`src/rtl/linebuf_pkg.sv`:
```
// linebuf_pkg: shared sizes and address helper for the line buffer counters
package linebuf_pkg;
    localparam int DEF_LINE_W = 2;
    localparam int DEF_CHAR_W = 9;
    localparam int NUM_LINES  = 1 << DEF_LINE_W;
    localparam int ADDR_W     = DEF_LINE_W + DEF_CHAR_W;

    typedef logic [ADDR_W-1:0] addr_t;

    function automatic addr_t mk_addr(input logic [DEF_LINE_W-1:0] line, input logic [DEF_CHAR_W-1:0] ch);
        return {line, ch};
    endfunction
endpackage

```
`src/rtl/linebuf_len_table.sv`:
```
// linebuf_len_table: per-line last-char index, sync write, async read
module linebuf_len_table
    import linebuf_pkg::*;
#(
    parameter int LINE_W = DEF_LINE_W,
    parameter int CHAR_W = DEF_CHAR_W
) (
    input  logic              clk,
    input  logic              we,
    input  logic [LINE_W-1:0] wr_line,
    input  logic [CHAR_W-1:0] wr_len,
    input  logic [LINE_W-1:0] rd_line,
    output logic [CHAR_W-1:0] rd_len
);
    logic [CHAR_W-1:0] len [1 << LINE_W];

    // record the last-char index of a line as it is committed
    always_ff @(posedge clk) begin
        if (we) len[wr_line] <= wr_len;
    end

    assign rd_len = len[rd_line];
endmodule

```
`src/rtl/linebuf_counters.sv`:
```
// linebuf_counters: write/read line and char pointers, line count and flags
module linebuf_counters
    import linebuf_pkg::*;
#(
    parameter int LINE_W = DEF_LINE_W,
    parameter int CHAR_W = DEF_CHAR_W
) (
    input  logic                     clk,
    input  logic                     rst,
    input  logic                     wr_char_incr,
    input  logic                     wr_newline,
    input  logic                     rd_char_incr,
    input  logic                     rd_newline,
    output logic [LINE_W+CHAR_W-1:0] wr_addr,
    output logic [LINE_W+CHAR_W-1:0] rd_addr,
    output logic                     greenflag,
    output logic                     lastflag,
    output logic                     fullflag,
    output logic                     wr_err
);
    logic [LINE_W-1:0] wr_line, rd_line;
    logic [CHAR_W-1:0] wr_char, rd_char, rd_len;
    logic [LINE_W:0]   count;
    logic              commit, rel, wr_sat;

    assign commit    = wr_newline & ~fullflag;
    assign rel       = rd_newline & greenflag;
    assign wr_sat    = wr_char_incr & ~wr_newline & (&wr_char);
    assign greenflag = count != '0;
    assign fullflag  = count[LINE_W];
    assign lastflag  = greenflag & (rd_char == rd_len);
    assign wr_addr   = mk_addr(wr_line, wr_char);
    assign rd_addr   = mk_addr(rd_line, rd_char);

    linebuf_len_table #(.LINE_W(LINE_W), .CHAR_W(CHAR_W)) u_len (
        .clk(clk),
        .we(commit),
        .wr_line(wr_line),
        .wr_len(wr_char),
        .rd_line(rd_line),
        .rd_len(rd_len)
    );

    // write pointer: commit wins over increment, char saturates, illegal beats flag wr_err
    always_ff @(posedge clk or posedge rst) begin
        if (rst) begin
            wr_line <= '0;
            wr_char <= '0;
            wr_err  <= 1'b0;
        end else begin
            wr_err <= fullflag ? (wr_char_incr | wr_newline) : wr_sat;
            if (commit) begin
                wr_line <= wr_line + 1'b1;
                wr_char <= '0;
            end else if (wr_char_incr & ~fullflag & ~(&wr_char)) begin
                wr_char <= wr_char + 1'b1;
            end
        end
    end

    // read pointer: release wins over increment, char holds at line end
    always_ff @(posedge clk or posedge rst) begin
        if (rst) begin
            rd_line <= '0;
            rd_char <= '0;
        end else if (rel) begin
            rd_line <= rd_line + 1'b1;
            rd_char <= '0;
        end else if (rd_char_incr & greenflag & ~lastflag) begin
            rd_char <= rd_char + 1'b1;
        end
    end

    // committed-line count; commit and release in one cycle cancel out
    always_ff @(posedge clk or posedge rst) begin
        if (rst) count <= '0;
        else     count <= count + (LINE_W+1)'(commit) - (LINE_W+1)'(rel);
    end
endmodule
```
`config.mk`:
```
export PLATFORM = ihp-sg13g2
export DESIGN_NAME = linebuf_counters
export DESIGN_NICKNAME = d
export VERILOG_FILES = /design/src/rtl/linebuf_pkg.sv /design/src/rtl/linebuf_len_table.sv /design/src/rtl/linebuf_counters.sv
export SDC_FILE = /design/constraint.sdc
export NUM_CORES = 1
export LEC_CHECK = 0
export BUFFER_PORTS_ARGS = -buffer_cell sg13g2_buf_4
export CAP_MARGIN = 20
export CORE_MARGIN = 20
export CORE_UTILIZATION = 30
export DETAILED_ROUTE_END_ITERATION = 8
export MAX_ROUTING_LAYER = Metal4
export PLACE_DENSITY = 0.47
export SYNTH_ARGS = -nofsm -noshare
export SYNTH_HDL_FRONTEND = slang
export SYNTH_SLANG_ARGS = --single-unit
export TNS_END_PERCENT = 50
```
`constraint.sdc`:
```
create_clock -name clk -period 1.5 [get_ports clk]
set_input_delay 0.3 -clock clk [delete_from_list [all_inputs] [get_ports clk]]
set_output_delay 0.3 -clock clk [all_outputs]
set_load 0.05 [all_outputs]
```
== Word level (Yosys, flattened, before mapping) ==
Memory sizes are Yosys's and may differ from the RTL's.
Index checks and enable logic that the tools add are counted.
Storage, ports and cells
  logic and storage cells: 39
  memories: 1
  output and inout bits: 26
  bits in writable memories: 36
  flip-flop bits (word level): 26
Operators by class
  add/subtract/negate cells: 6
  reduce and logical (&&, ||, !) cells: 4
  equal/unequal tests: 1
  muxes and demuxes: 7
  bitwise logic cells: 14
Memory list
  u_len.len: depth 4, bits a word 9, read ports 1, clocked after Yosys merged registers in 0, wr ports 1, line linebuf_len_table.sv:15  | logic [CHAR_W-1:0] len [1 << LINE_W];
Operator list (count)
  2-to-1 mux 9 bit: 4
  adder 9 x 1 -> 9 bit, second input constant: 2
  AND 1 bit: 9
  equality test 9 bit: 1
  AND reduction 9 bit: 1
  adder 2 x 1 -> 2 bit, second input constant: 2
  inverter 1 bit: 4
  nonzero test 2 bit: 2
  adder 3 x 1 -> 3 bit: 1
  2-to-1 mux 1 bit: 3
  nonzero test 3 bit: 1
  subtractor 3 x 1 -> 3 bit: 1
  OR 1 bit: 1

== Longest topological paths before layout ==
Gate-level depths: netlist of run 1.
An unclocked memory read counts as a cell.
  word-level depth: 7
  gate-level depth with buffers: 10
  depth with buffers taken out: 7

== Cells and area by module ==
Synthesis of run 1 repeated with hierarchy kept, for this count alone.
Unflattened totals
  cells, all modules: 257
  area, all modules: 5615.5 um^2
By module, submodules not included
  linebuf_len_table: cells an instance 94, seq. area each 1763.6 um^2, times used 1, area each 2941.1 um^2
  linebuf_counters: cells an instance 163, seq. area each 1273.7 um^2, times used 1, area each 2674.4 um^2

== Worst setup path before layout of run 1 ==
OpenSTA, ideal clock, no wires.
  path type: reg2out
  start point: register count[2]
  end point: output lastflag
  stages on the path, launching flop included: 8
  buffers on the path: 1
  data required time: 1.200 ns
  data arrival time: 1.422 ns
  path slack: -0.222 ns
  path through: dfrbpq_1 -> buf_1 -> nor3_2 -> inv_1 -> nand2_1 -> a21oi_1 -> nand2_1 -> a21oi_1
Between the ends
  cells in the longest elaborated chain, start to end: 2
RTL lines
  start: declaration: line linebuf_counters.sv:23  | logic [LINE_W:0] count;
  start signal: assignment: line linebuf_counters.sv:77  | else count <= count + (LINE_W+1)'(commit) - (LINE_W+1)'(rel);
  nonzero test 3 bit: line linebuf_counters.sv:29  | assign greenflag = count != '0;
  via greenflag: line linebuf_counters.sv:16  | output logic greenflag,
  AND 1 bit: line linebuf_counters.sv:31  | assign lastflag = greenflag & (rd_char == rd_len);
  end: declaration: line linebuf_counters.sv:17  | output logic lastflag,
The timed path passes the listed nets, and every way through them passes these cells.

== Worst setup path after layout of run 1 ==
  start point: register rd_line[1]
  end point: output lastflag
Between the ends
  cells in the longest elaborated chain, start to end: 3
RTL lines
  start: declaration: line linebuf_counters.sv:21  | logic [LINE_W-1:0] wr_line, rd_line;
  start signal: assignment: line linebuf_counters.sv:67  | rd_line <= rd_line + 1'b1;
  memory (4 x 9 bit)
  equality test 9 bit: line linebuf_counters.sv:31
  AND 1 bit: line linebuf_counters.sv:31
No other way between the ends.

==> summary.txt, run 1 <==
Routing
  • Residual DRC: 0
  • Vias/cell: ~5.6
  • Total Wirelength: between 10000 and 15000 um
  • Metal2 Wirelength: slightly below 6000 um
  • Metal3 wire length: 5470 um
  • WL/cell: around 26 um
  • Total number of vias: roughly 2500
  • Metal4 routed wirelength: ~130 um
  • TritonRoute pass-1 iters: 6
  • DRT antenna net count: 0
  • Iter 0 DRT Violations: around 100

Logic synthesis
  • Multiplexer area fraction after synthesis: ~17%
  • Syn Std Cell Area: 6040 sq um
  • Compound-Gate Fraction of Synth Area: ~7.1%
  • Syn Area/Cell: roughly 19 sq um
  • Simple logic cell fraction of the synthesized area: between 15 and 20%
  • Sequential cell area fraction in the yosys report: 50.3%
  • XOR/XNOR Fraction of Synth Area: 4.80%
  • Synthesized flop and latch total: 62
  • Largest family of logic cells by synthesized area: multiplexers
  • Ys Warns: 1
  • Syn Inst Count: ~310
  • Synth cell types: 32

Final layout
  • Util after Layout: roughly 41%
  • Finished Cell Area: about 7900 sq um
  • Finished Layout Cells: 450
  • Area grow syn2layout: 30.6%
  • Layout cell share with drive strength beyond 1: 16.2%
  • Commonest non-fill, non-tap cells in the layout: 61 x buf_1, 60 x dfrbpq_1, 50 x mux2_1
  • Commonest non-fill, non-tap cell in the layout: buf_1
  • Ant diodes: 0
  • Final #Nets: around 440

STA
  • Slew Viols, Final: 0
  • Max Fclk: between 600 and 700 MHz
  • Minimum clock period: 1.66 ns
  • Max_slew headroom: 86.8%
  • Post-route worst setup slack: -0.156 ns
  • Pins over their fanout limit: 1
  • Setup-failing EPs final: 4
  • Fin crit share: 110%
  • Measured slew at the worst slew-check pin: between 0.3 and 0.4 ns
  • Clk_skew: 0.0110 ns
  • RSZ-0062 raised after global routing: yes
  • Final Hold Viols: 0

CTS
  • Num CTS Buffers: 17
  • Worst-Skew Late Latency: roughly 0.3 ns
  • H-Tree Depth: 4
  • CTS Sinks: a little over 60
  • Cts hold-fix bufs: 0
  • Clock root cell: buf_8
  • Clock slew at reported path FFs: around 0.030 ns
  • CTS tree: done
  • Clock buffer depth: 2

Critical path
  • CP Capture Type: primary output
  • CP Class: reg2out
  • Reg2reg start: rd_line[1]$_DFFE_PP0P_
  • Worst r2r path cells: 9
  • Register-to-Register Setup Slack: -0.03 ns
  • R2R Path End: rd_char[1]$_DFFE_PP0P_
  • Crit start category: flop
  • CP endpoint: lastflag
  • Arr. time, crit path: between 1 and 1.5 ns
  • Required time of the critical path: about 1.2 ns
  • Critical path origin: rd_line[1]$_DFFE_PP0P_
  • Critical Path Fanout Max: 6

Floorplanning
  • Initial core utilization: a little under a third
  • Die height: 182 um
  • # Taps: 0
  • Core area: 19300 sq um
  • Chip width: 182 um
  • Die area: around 33000 sq um
  • Boundary Pins: 32
  • Rows: 36

Hold path
  • Hold/Removal Path Class: in2reg

Power
  • Max VDD drop: 17.6 mV
  • Cell Pwr Density: 947 nW/um^2
  • Lkg Pwr: 760 nW

Placement
  • DP Wirelength: slightly below 9000 um
  • Gpl congestion: between 0.5 and 0.6
  • IO Port Bufs: 31
  • Placement Cell Area: ~7000 sq um
  • Cells after DPL: approximately 410

GRT
  • GRT Total Usage: about 6.7%
  • Initial antenna violation count: 0
  • Vias in the first global route: between 2000 and 3000
  • Largest net degree at the start of global routing: 17
  • First-pass GRT wire length: 17900 um
  • Grt total ovfl: 0

Run
  • Max-cap violations: 0

Outcome
  • Violated checks: fanout limit, setup timing
  • Status: finished, violations left
==> cells in the mapped netlist <==
cell type,n,area [sq um]
nor3_1,9,81.6
nor2b_1,5,45.4
xor2_1,2,29.0
buf_2,5,45.4
nor4_1,4,43.5
tiehi,1,7.26
mux2_1,50,907
nand3_1,11,99.8
dfrbpq_1,62,3040
mux4_1,3,114
and4_1,6,87.1
buf_1,12,87.1
nand2_2,1,10.9
inv_1,11,59.9
a21o_1,2,25.4
o21ai_1,22,200
buf_16,2,90.7
and3_1,7,88.9
a221oi_1,2,29.0
buf_4,1,14.5
nand4_1,5,54.4
nor2_1,16,116
and2_1,5,45.4
xnor2_1,18,261
nand3b_1,2,25.4
nor3_2,1,16.3
buf_8,1,23.6
a21oi_1,12,109
nand2_1,23,167
or2_1,2,18.1
a22oi_1,6,65.1
nand2b_1,4,36.3
==> repair_timing <==
action	in CTS	in global routing
resized for setup	8	6
endpoints found under the setup margin	1	15
setup buffers	11	5
pin swaps	9	3
==> critical path, cell delays in order (launching register included) <==
cell and delay [ns]:
dfrbpq_2 0.22, buf_8 0.10, mux2_1 0.18, xnor2_1 0.09, nand3_1 0.14, a21oi_2 0.10
nand2_2 0.06, a21oi_2 0.09, buf_8 0.11
==> sequential cells by signal, summed over array words and instances, names as in the netlist <==
signal,flops
wr_err,1
u_len.len,36
rd_char,9
rd_line,2
wr_char,9
count,3
wr_line,2
==> how the worst min path moves through the flow <==
stage | start | to | slack (ns) | cells after the start
floorplan | u_len.len[2][8]$_DFFE_PP_ | u_len.len[2][8]$_DFFE_PP_ | 0.26 | 2
global placement | u_len.len[2][8]$_DFFE_PP_ | u_len.len[2][8]$_DFFE_PP_ | 0.29 | 2
detailed placement | u_len.len[2][8]$_DFFE_PP_ | u_len.len[2][8]$_DFFE_PP_ | 0.30 | 2
CTS | wr_char_incr | wr_err$_DFF_PP0_ | 0.17 | 3
global route | wr_char_incr | wr_err$_DFF_PP0_ | 0.16 | 3
finish | wr_char_incr | wr_err$_DFF_PP0_ | 0.18 | 3
==> report_power, final <==
group / total (W) / internal, W / switching [W]
combinational: 0.00221 / 0.00110 / 0.00111
clock: 0.00233 / 0.00169 / 0.000643
sequential: 0.00293 / 0.00272 / 0.000207
total: 0.00747 / 0.00551 / 0.00196
==> cells by family (layout without fill, tap and decap cells) <==
group           after synthesis  after routing
mux                          53             53
xor+xnor                     20             20
compound gates               44             44
simple gates                101            101
buf+inv                      32            134
other cells                   1             36
flops                        62             62
==> final cells by class <==
type                            count  area [sq um]
Timing Repair Buffer               92           978
Sequential cell                    62          3040
Tie cell                           36           261
Multi-Input combinational cell    218          2700
Inverter                           11          63.5
Clock buffer                       29           836
Fill cell                        1203         11400
Clock inverter                      2          10.9
==> routing by layer <==
metal	global-route usage [%]	share of wire, %
Metal5	-	0
Metal4	0	1.2
Metal3	8.44	48
Metal2	11.3	51
==> metrics by stage <==
step / setup slack (ns) / TNS (ns) / hold slack [ns] / power, W
after floorplan: 0.0140 / 0 / 0.263 / 0.00446
after global placement: 0.0266 / 0 / 0.287 / 0.00498
after detailed placement: 0.0140 / 0 / 0.297 / 0.00500
after CTS: -0.178 / -0.927 / 0.168 / 0.00751
after global routing: -0.252 / -1.11 / 0.159 / 0.00779
final: -0.156 / -0.219 / 0.178 / 0.00747
Power figures use the tool's default switching activity.
==> run 2: changes to the inputs <==
- PLACE_DENSITY: 0.47 -> not set
- SETUP_SLACK_MARGIN: not set -> 0.05
- TNS_END_PERCENT: 50 -> not set
==> summary.txt, run 2 (synthesis gave the netlist of run 1 again) <==
Power
  • Lkg Pwr: ~770 nW
  • Max VDD drop: around 6.2 mV
  • Cell Pwr Density: between 900 and 1000 nW/um^2

Critical path
  • Buffers & Inverters on Critical Path: 2
  • Arr. time, crit path: approximately 1.3 ns
  • Crit start category: flop
  • Worst r2r path cells: 11
  • CP Capture Type: primary output
  • Instance count on the critical path: 8
  • Register-to-Register Setup Slack: -0.12 ns
  • Critical path origin: rd_line[1]$_DFFE_PP0P_
  • Critical Path Fanout Max: 8
  • CP cell instances: buf_8 > mux2_1 > xnor2_1 > nand3_1 > a21oi_2 > nand2_2 > a21oi_2 > buf_8
  • Top cell family by delay on the critical path: buffers and inverters
  • CP endpoint: lastflag
  • CP max-delay cell: dfrbpq_2
  • Reg2reg start: rd_line[1]$_DFFE_PP0P_
  • Required time of the critical path: roughly 1.2 ns
  • R2R Path End: rd_char[4]$_DFFE_PP0P_
  • CP Class: reg2out
  • Crit-path max cell delay: 0.21 ns

Floorplanning
  • Die height: 182 um
  • Core area: 19300 sq um
  • Boundary Pins: 32
  • # Taps: 0
  • Rows: 36
  • Die area: between 30000 and 40000 sq um
  • Chip width: 182 um
  • Initial core utilization: between 30% and 40%

GRT
  • Initial antenna violation count: 0
  • Vias in the first global route: 2733
  • Largest net degree at the start of global routing: 17
  • First-pass GRT wire length: ~18000 um
  • Grt total ovfl: 0
  • GRT Total Usage: between 6 and 7%

Routing
  • Residual DRC: 0
  • DRT antenna net count: 0
  • Total Wirelength: ~12000 um
  • Metal3 wire length: 5180 um
  • Total number of vias: ~2600
  • WL/cell: roughly 26 um
  • TritonRoute pass-1 iters: 4
  • Vias/cell: 5.85
  • Metal2 Wirelength: ~6100 um
  • Iter 0 DRT Violations: about 120
  • Metal4 routed wirelength: 317 um

Final layout
  • Layout cell share with drive strength beyond 1: 16.2%
  • Final #Nets: 438
  • Commonest non-fill, non-tap cells in the layout: 60 x dfrbpq_1, 58 x buf_1, 50 x mux2_1
  • Largest regs: u_len.len x36, rd_char x9, wr_char x9
  • Largest reg by FF count: u_len.len
  • Commonest non-fill, non-tap cell in the layout: dfrbpq_1
  • Ant diodes: 0
  • Area grow syn2layout: 30.5%
  • Max reg flops: 36

CTS
  • Clock slew at reported path FFs: roughly 0.03 ns
  • Clock root cell: buf_8
  • Num CTS Buffers: 17
  • H-Tree Depth: 4
  • Worst-Skew Late Latency: 0.29 ns
  • CTS tree: done
  • Clock buffer depth: 2
  • Cts hold-fix bufs: 0
  • CTS Sinks: a little over 60

Outcome
  • Violated checks: fanout limit, setup timing
  • Status: finished, violations left

STA
  • Clk_skew: roughly 0.0051 ns
  • Total Neg Setup Slack: -1.03 ns
  • Fin crit share: 109%
  • Hold slack: roughly 0.19 ns
  • Final Hold Viols: 0
  • Max Fclk: a little over 600 MHz
  • Measured slew at the worst slew-check pin: approximately 0.3 ns
  • Minimum clock period: 1.64 ns
  • Slew Viols, Final: 0
  • RSZ-0062 raised after global routing: yes
  • Post-route worst setup slack: -0.141 ns
  • Setup-failing EPs final: 10
  • Pins over their fanout limit: 1
  • Max_slew headroom: between 80% and 90%

Hold path
  • Hold/Removal Path Class: in2reg
  • Hold Crit Depth: 3

Placement
  • Gpl congestion: approximately 0.60
  • DP Wirelength: between 8000 and 9000 um
  • IO Port Bufs: 31

Run
  • Max-cap violations: 0
-- run 2: changes by cell type in the layout (fill, tap and decap cells not counted), moves of 2 or more --
| cell | delta |
|---|---|
| buf_4 | -2 |
| nor3_2 | +3 |
| buf_2 | -3 |
| nor3_1 | -3 |
| buf_1 | -3 |
| buf_8 | +2 |
-- run 2: layout make-up --
class	instances	area, sq um
inverters	11	61.7
repair buffers	86	947
clock inverters	2	10.9
flip-flops and latches	62	3040
multi-input cells	218	2730
fillers	1165	11400
tie cells	36	261
clock buffers	29	836
-- run 2: worst register-to-register path, delay by kind of cell (launching register included) --
family | cells | stage delay (ns)
muxes | 1 | 0.18
DFF | 1 | 0.21
buffers and inverters | 4 | 0.37
AOI/OAI and AO/OA | 3 | 0.41
and+or+nand+nor | 3 | 0.32
-- run 2: repair_timing --
item | 4_1_cts | 5_1_grt
setup endpoints to repair | 4 | 11
setup buffers | 15 | 5
pin swaps | 13 | 14
resized for setup | 9 | 9
-- run 2: power breakdown --
part | internal (W) | switching [W] | total [W]
sequential | 0.00272 | 0.000217 | 0.00294
combinational | 0.00112 | 0.00113 | 0.00225
clock | 0.00169 | 0.000637 | 0.00232
total | 0.00553 | 0.00198 | 0.00752
-- run 2: worst min path at each step --
stage | slack (ns) | start | endpoint
3_3_place_gp | 0.29 | u_len.len[2][8]$_DFFE_PP_ | u_len.len[2][8]$_DFFE_PP_
6_report | 0.19 | wr_char_incr | wr_err$_DFF_PP0_
2_1_floorplan | 0.26 | u_len.len[2][8]$_DFFE_PP_ | u_len.len[2][8]$_DFFE_PP_
3_5_place_dp | 0.30 | u_len.len[2][8]$_DFFE_PP_ | u_len.len[2][8]$_DFFE_PP_
5_1_grt | 0.18 | wr_char_incr | wr_err$_DFF_PP0_
4_1_cts | 0.18 | wr_char_incr | wr_err$_DFF_PP0_
-- run 2: stage by stage --
step | setup slack, ns | cells | util, % | area, sq um | total power (W)
2_1_floorplan | 0.0256 | 348 | - | 6320 | 0.00448
3_3_place_gp | 0.0519 | 398 | 35.4 | 6830 | 0.00490
3_5_place_dp | 0.0416 | 398 | 35.4 | 6830 | 0.00495
4_1_cts | -0.172 | 442 | 40.6 | 7820 | 0.00748
5_1_grt | -0.235 | 444 | 40.9 | 7890 | 0.00783
6_report | -0.141 | 444 | 40.9 | 7890 | 0.00752
-- run 2: per-layer routing --
| layer | GRT usage, % | up-vias | part of all wire [%] |
|---|---|---|---|
| Metal3 | 7.96 | 55 | 45 |
| Metal2 | 12.1 | 1167 | 52 |
| Metal1 | - | 1376 | - |
| Metal5 | - | - | 0 |
| Metal4 | 0 | 0 | 2.7 |
==> run 3: changes to the inputs <==
- CORE_ASPECT_RATIO: not set -> 2
- SYNTH_HIERARCHICAL: not set -> 1
==> summary.txt, run 3 <==
Routing
  • TritonRoute pass-1 iters: 4
  • WL/cell: roughly 29 um
  • Total number of vias: approximately 2200
  • Vias/cell: around 5.8
  • DRT antenna net count: 0
  • Iter 0 DRT Violations: about 130
  • Residual DRC: 0
  • Total Wirelength: around 11000 um

Critical path
  • Arr. time, crit path: roughly 1.5 ns
  • Required time of the critical path: about 1.2 ns
  • Most frequent CP cell: buf_8
  • CP Capture Type: primary output
  • Critical Path Fanout Max: 6
  • Crit start category: flop
  • Crit-path max cell delay: 0.24 ns
  • CP Class: reg2out
  • CP cell instances: buf_8 > mux4_1 > xnor2_1 > nand4_1 > nor4_2 > and2_2 > buf_8
  • CP max-delay cell: mux4_1

CTS
  • CTS Sinks: 62
  • H-Tree Depth: 4
  • Clock buffer depth: 2
  • Clock slew at reported path FFs: about 0.03 ns
  • Num CTS Buffers: 17
  • Clock root cell: buf_8
  • CTS tree: done
  • Worst-Skew Late Latency: 0.29 ns

GRT
  • Largest net degree at the start of global routing: 17
  • Initial antenna violation count: 0
  • Vias in the first global route: 2288
  • GRT Total Usage: between 6 and 7%
  • Grt total ovfl: 0
  • First-pass GRT wire length: between 15000 and 20000 um

Outcome
  • Violated checks: fanout limit, setup timing
  • Status: finished, violations left

Logic synthesis
  • Ys Warns: 4
  • Leading area contributor after synthesis: dfrbpq_1
  • Synthesized flop and latch total: 62
  • Synth cell types: 32
  • Largest family of logic cells by synthesized area: multiplexers
  • Syn Area/Cell: ~22 sq um
  • Most used DFF post-synth: dfrbpq_1
  • Syn Std Cell Area: approximately 5600 sq um
  • Synth top area cells: dfrbpq_1 54%, mux2_1 14%, mux4_1 6.1%
  • XOR/XNOR Fraction of Synth Area: under 10%
  • Count leader, synth: dfrbpq_1
  • Compound-Gate Fraction of Synth Area: a little over 4%
  • Syn Inst Count: 257
  • Top cells by count, synth: 62 x dfrbpq_1, 43 x mux2_1, 16 x nor2_1, 14 x nand2_1, 14 x xnor2_1
  • Post-synth top area share: a little over half
  • Multiplexer area fraction after synthesis: 20.0%
  • Simple logic cell fraction of the synthesized area: 13.4%
  • Sequential cell area fraction in the yosys report: a little over half

STA
  • Slew Viols, Final: 0
  • Minimum clock period: ~1.8 ns
  • RSZ-0062 raised after global routing: yes
  • Fin crit share: 122%
  • Total Neg Setup Slack: -0.345 ns
  • Clk_skew: 0.00498 ns
  • Max_slew headroom: 87.6%
  • Pins over their fanout limit: 1
  • Setup-failing EPs final: 2
  • Max Fclk: 548 MHz
  • Measured slew at the worst slew-check pin: approximately 0.31 ns
  • Final Hold Viols: 0
  • Post-route worst setup slack: -0.324 ns

Floorplanning
  • Chip width: approximately 140 um
  • Core area: roughly 18000 sq um
  • # Taps: 0
  • Rows: 50
  • Die height: roughly 230 um
  • Boundary Pins: 32
  • Initial core utilization: between 30% and 40%
  • Die area: 31900 sq um

Final layout
  • Fill count: about 1100
  • Commonest non-fill, non-tap cell in the layout: dfrbpq_1
  • Ant diodes: 0
  • Final #Nets: around 370
  • Util after Layout: 40.7%
  • Largest regs: u_len/len x36, rd_char x9, wr_char x9
  • Layout cell share with drive strength beyond 1: a little under 20%
  • Largest reg by FF count: u_len/len
  • Max reg flops: 36
  • Commonest non-fill, non-tap cells in the layout: 60 x dfrbpq_1, 43 x mux2_1, 36 x buf_1, 36 x tiehi, 31 x buf_4
  • Area grow syn2layout: 32.1%

Power
  • Max VDD drop: approximately 8.8 mV
  • Lkg Pwr: ~730 nW
  • Cell Pwr Density: between 900 and 1000 nW/um^2

Placement
  • DP Wirelength: 8680 um
  • Gpl congestion: about 0.59
  • IO Port Bufs: 31

Run
  • Max-cap violations: 0

Hold path
  • Hold/Removal Path Class: in2reg
==> run 3: changes by cell type in the layout (fill, tap and decap cells not counted), sizes merged, moves of 5 or more <==
cell / before / now
and3: 7 / 0
or3: 0 / 6
nand2: 24 / 14
a22oi: 6 / 1
mux4: 3 / 9
buf: 115 / 93
o21ai: 22 / 10
and4: 6 / 1
mux2: 50 / 43
==> run 3: area by class of cell <==
cell class	count	area, sq um	area share [%]
clock buffer	30	844	11.4
clock inverter	2	10.9	0.147
inverter	14	85.3	1.15
multi-input combinational	172	2360	31.8
sequential	62	3040	41.0
tie	36	261	3.52
timing repair buffer	63	815	11.0
==> run 3: power breakdown <==
group | internal [W] | switching [W]
clock network | 0.00169 | 0.000615
registers | 0.00262 | 0.000186
logic | 0.00106 | 0.000888
total | 0.00537 | 0.00169
==> run 3: per-layer routing <==
metal	GRT usage, %	wire [um]	part of all wire, %
Metal3	6.94	4130	38
Metal5	-	0	0
Metal4	0	168	1.6
Metal2	13.6	6510	60
==> run 3: path summary, 6_finish.rpt <==
path / startpoint / endpoint / slack, ns / cells after the start
setup reg to reg: rd_line[0]$_DFFE_PP0P_ / rd_char[0]$_DFFE_PP0P_ / -0.02 / 9
hold reg to reg: u_len/len[1][6]$_DFFE_PP_ / u_len/len[1][6]$_DFFE_PP_ / 0.32 / 1
min in group asynchronous: rst / rd_char[6]$_DFFE_PP0P_ / 0.42 / 2
max in group asynchronous: rst / rd_char[2]$_DFFE_PP0P_ / 0.79 / 3
hold / removal: wr_char_incr / wr_err$_DFF_PP0_ / 0.20 / 3
setup / recovery: rd_line[0]$_DFFE_PP0P_ / lastflag / -0.32 / 7
==> run 3: logic make-up after synthesis <==
family	Yosys count
buffers and inverters	22
and+or+nand+nor	79
DFF	62
other	1
muxes	52
AOI/OAI and AO/OA	25
xor gates and xnor gates	16
==> run 3: critical path, delay by kind of cell, from the launching register on <==
family                 cells  cell delay, ns
buffers and inverters      2            0.18
flip-flops                 1            0.19
multiplexers               1            0.24
XOR/XNOR                   1            0.15
AND/OR/NAND/NOR            3            0.47
==> run 3: through the flow <==
stage | std cells | instance area (sq um) | power (W) | hold WS [ns] | setup WS (ns)
floorplan | 292 | 5880 | 0.00405 | 0.271 | -0.203
global placement | 345 | 6480 | 0.00450 | 0.289 | -0.0586
detailed placement | 345 | 6480 | 0.00453 | 0.300 | -0.102
CTS | 377 | 7370 | 0.00700 | 0.194 | -0.339
global route | 379 | 7420 | 0.00732 | 0.203 | -0.384
finish | 379 | 7420 | 0.00706 | 0.202 | -0.324
==> run 3: what timing repair did <==
action                                  in CTS  in global routing
resized for setup                            5                  6
pin swaps                                    1                  3
endpoints found under the setup margin      11                 10
hold buffers                                 0                  0
endpoints found under the hold margin        0                  0
gates cloned                                 0                  0
setup buffers                                1                  2
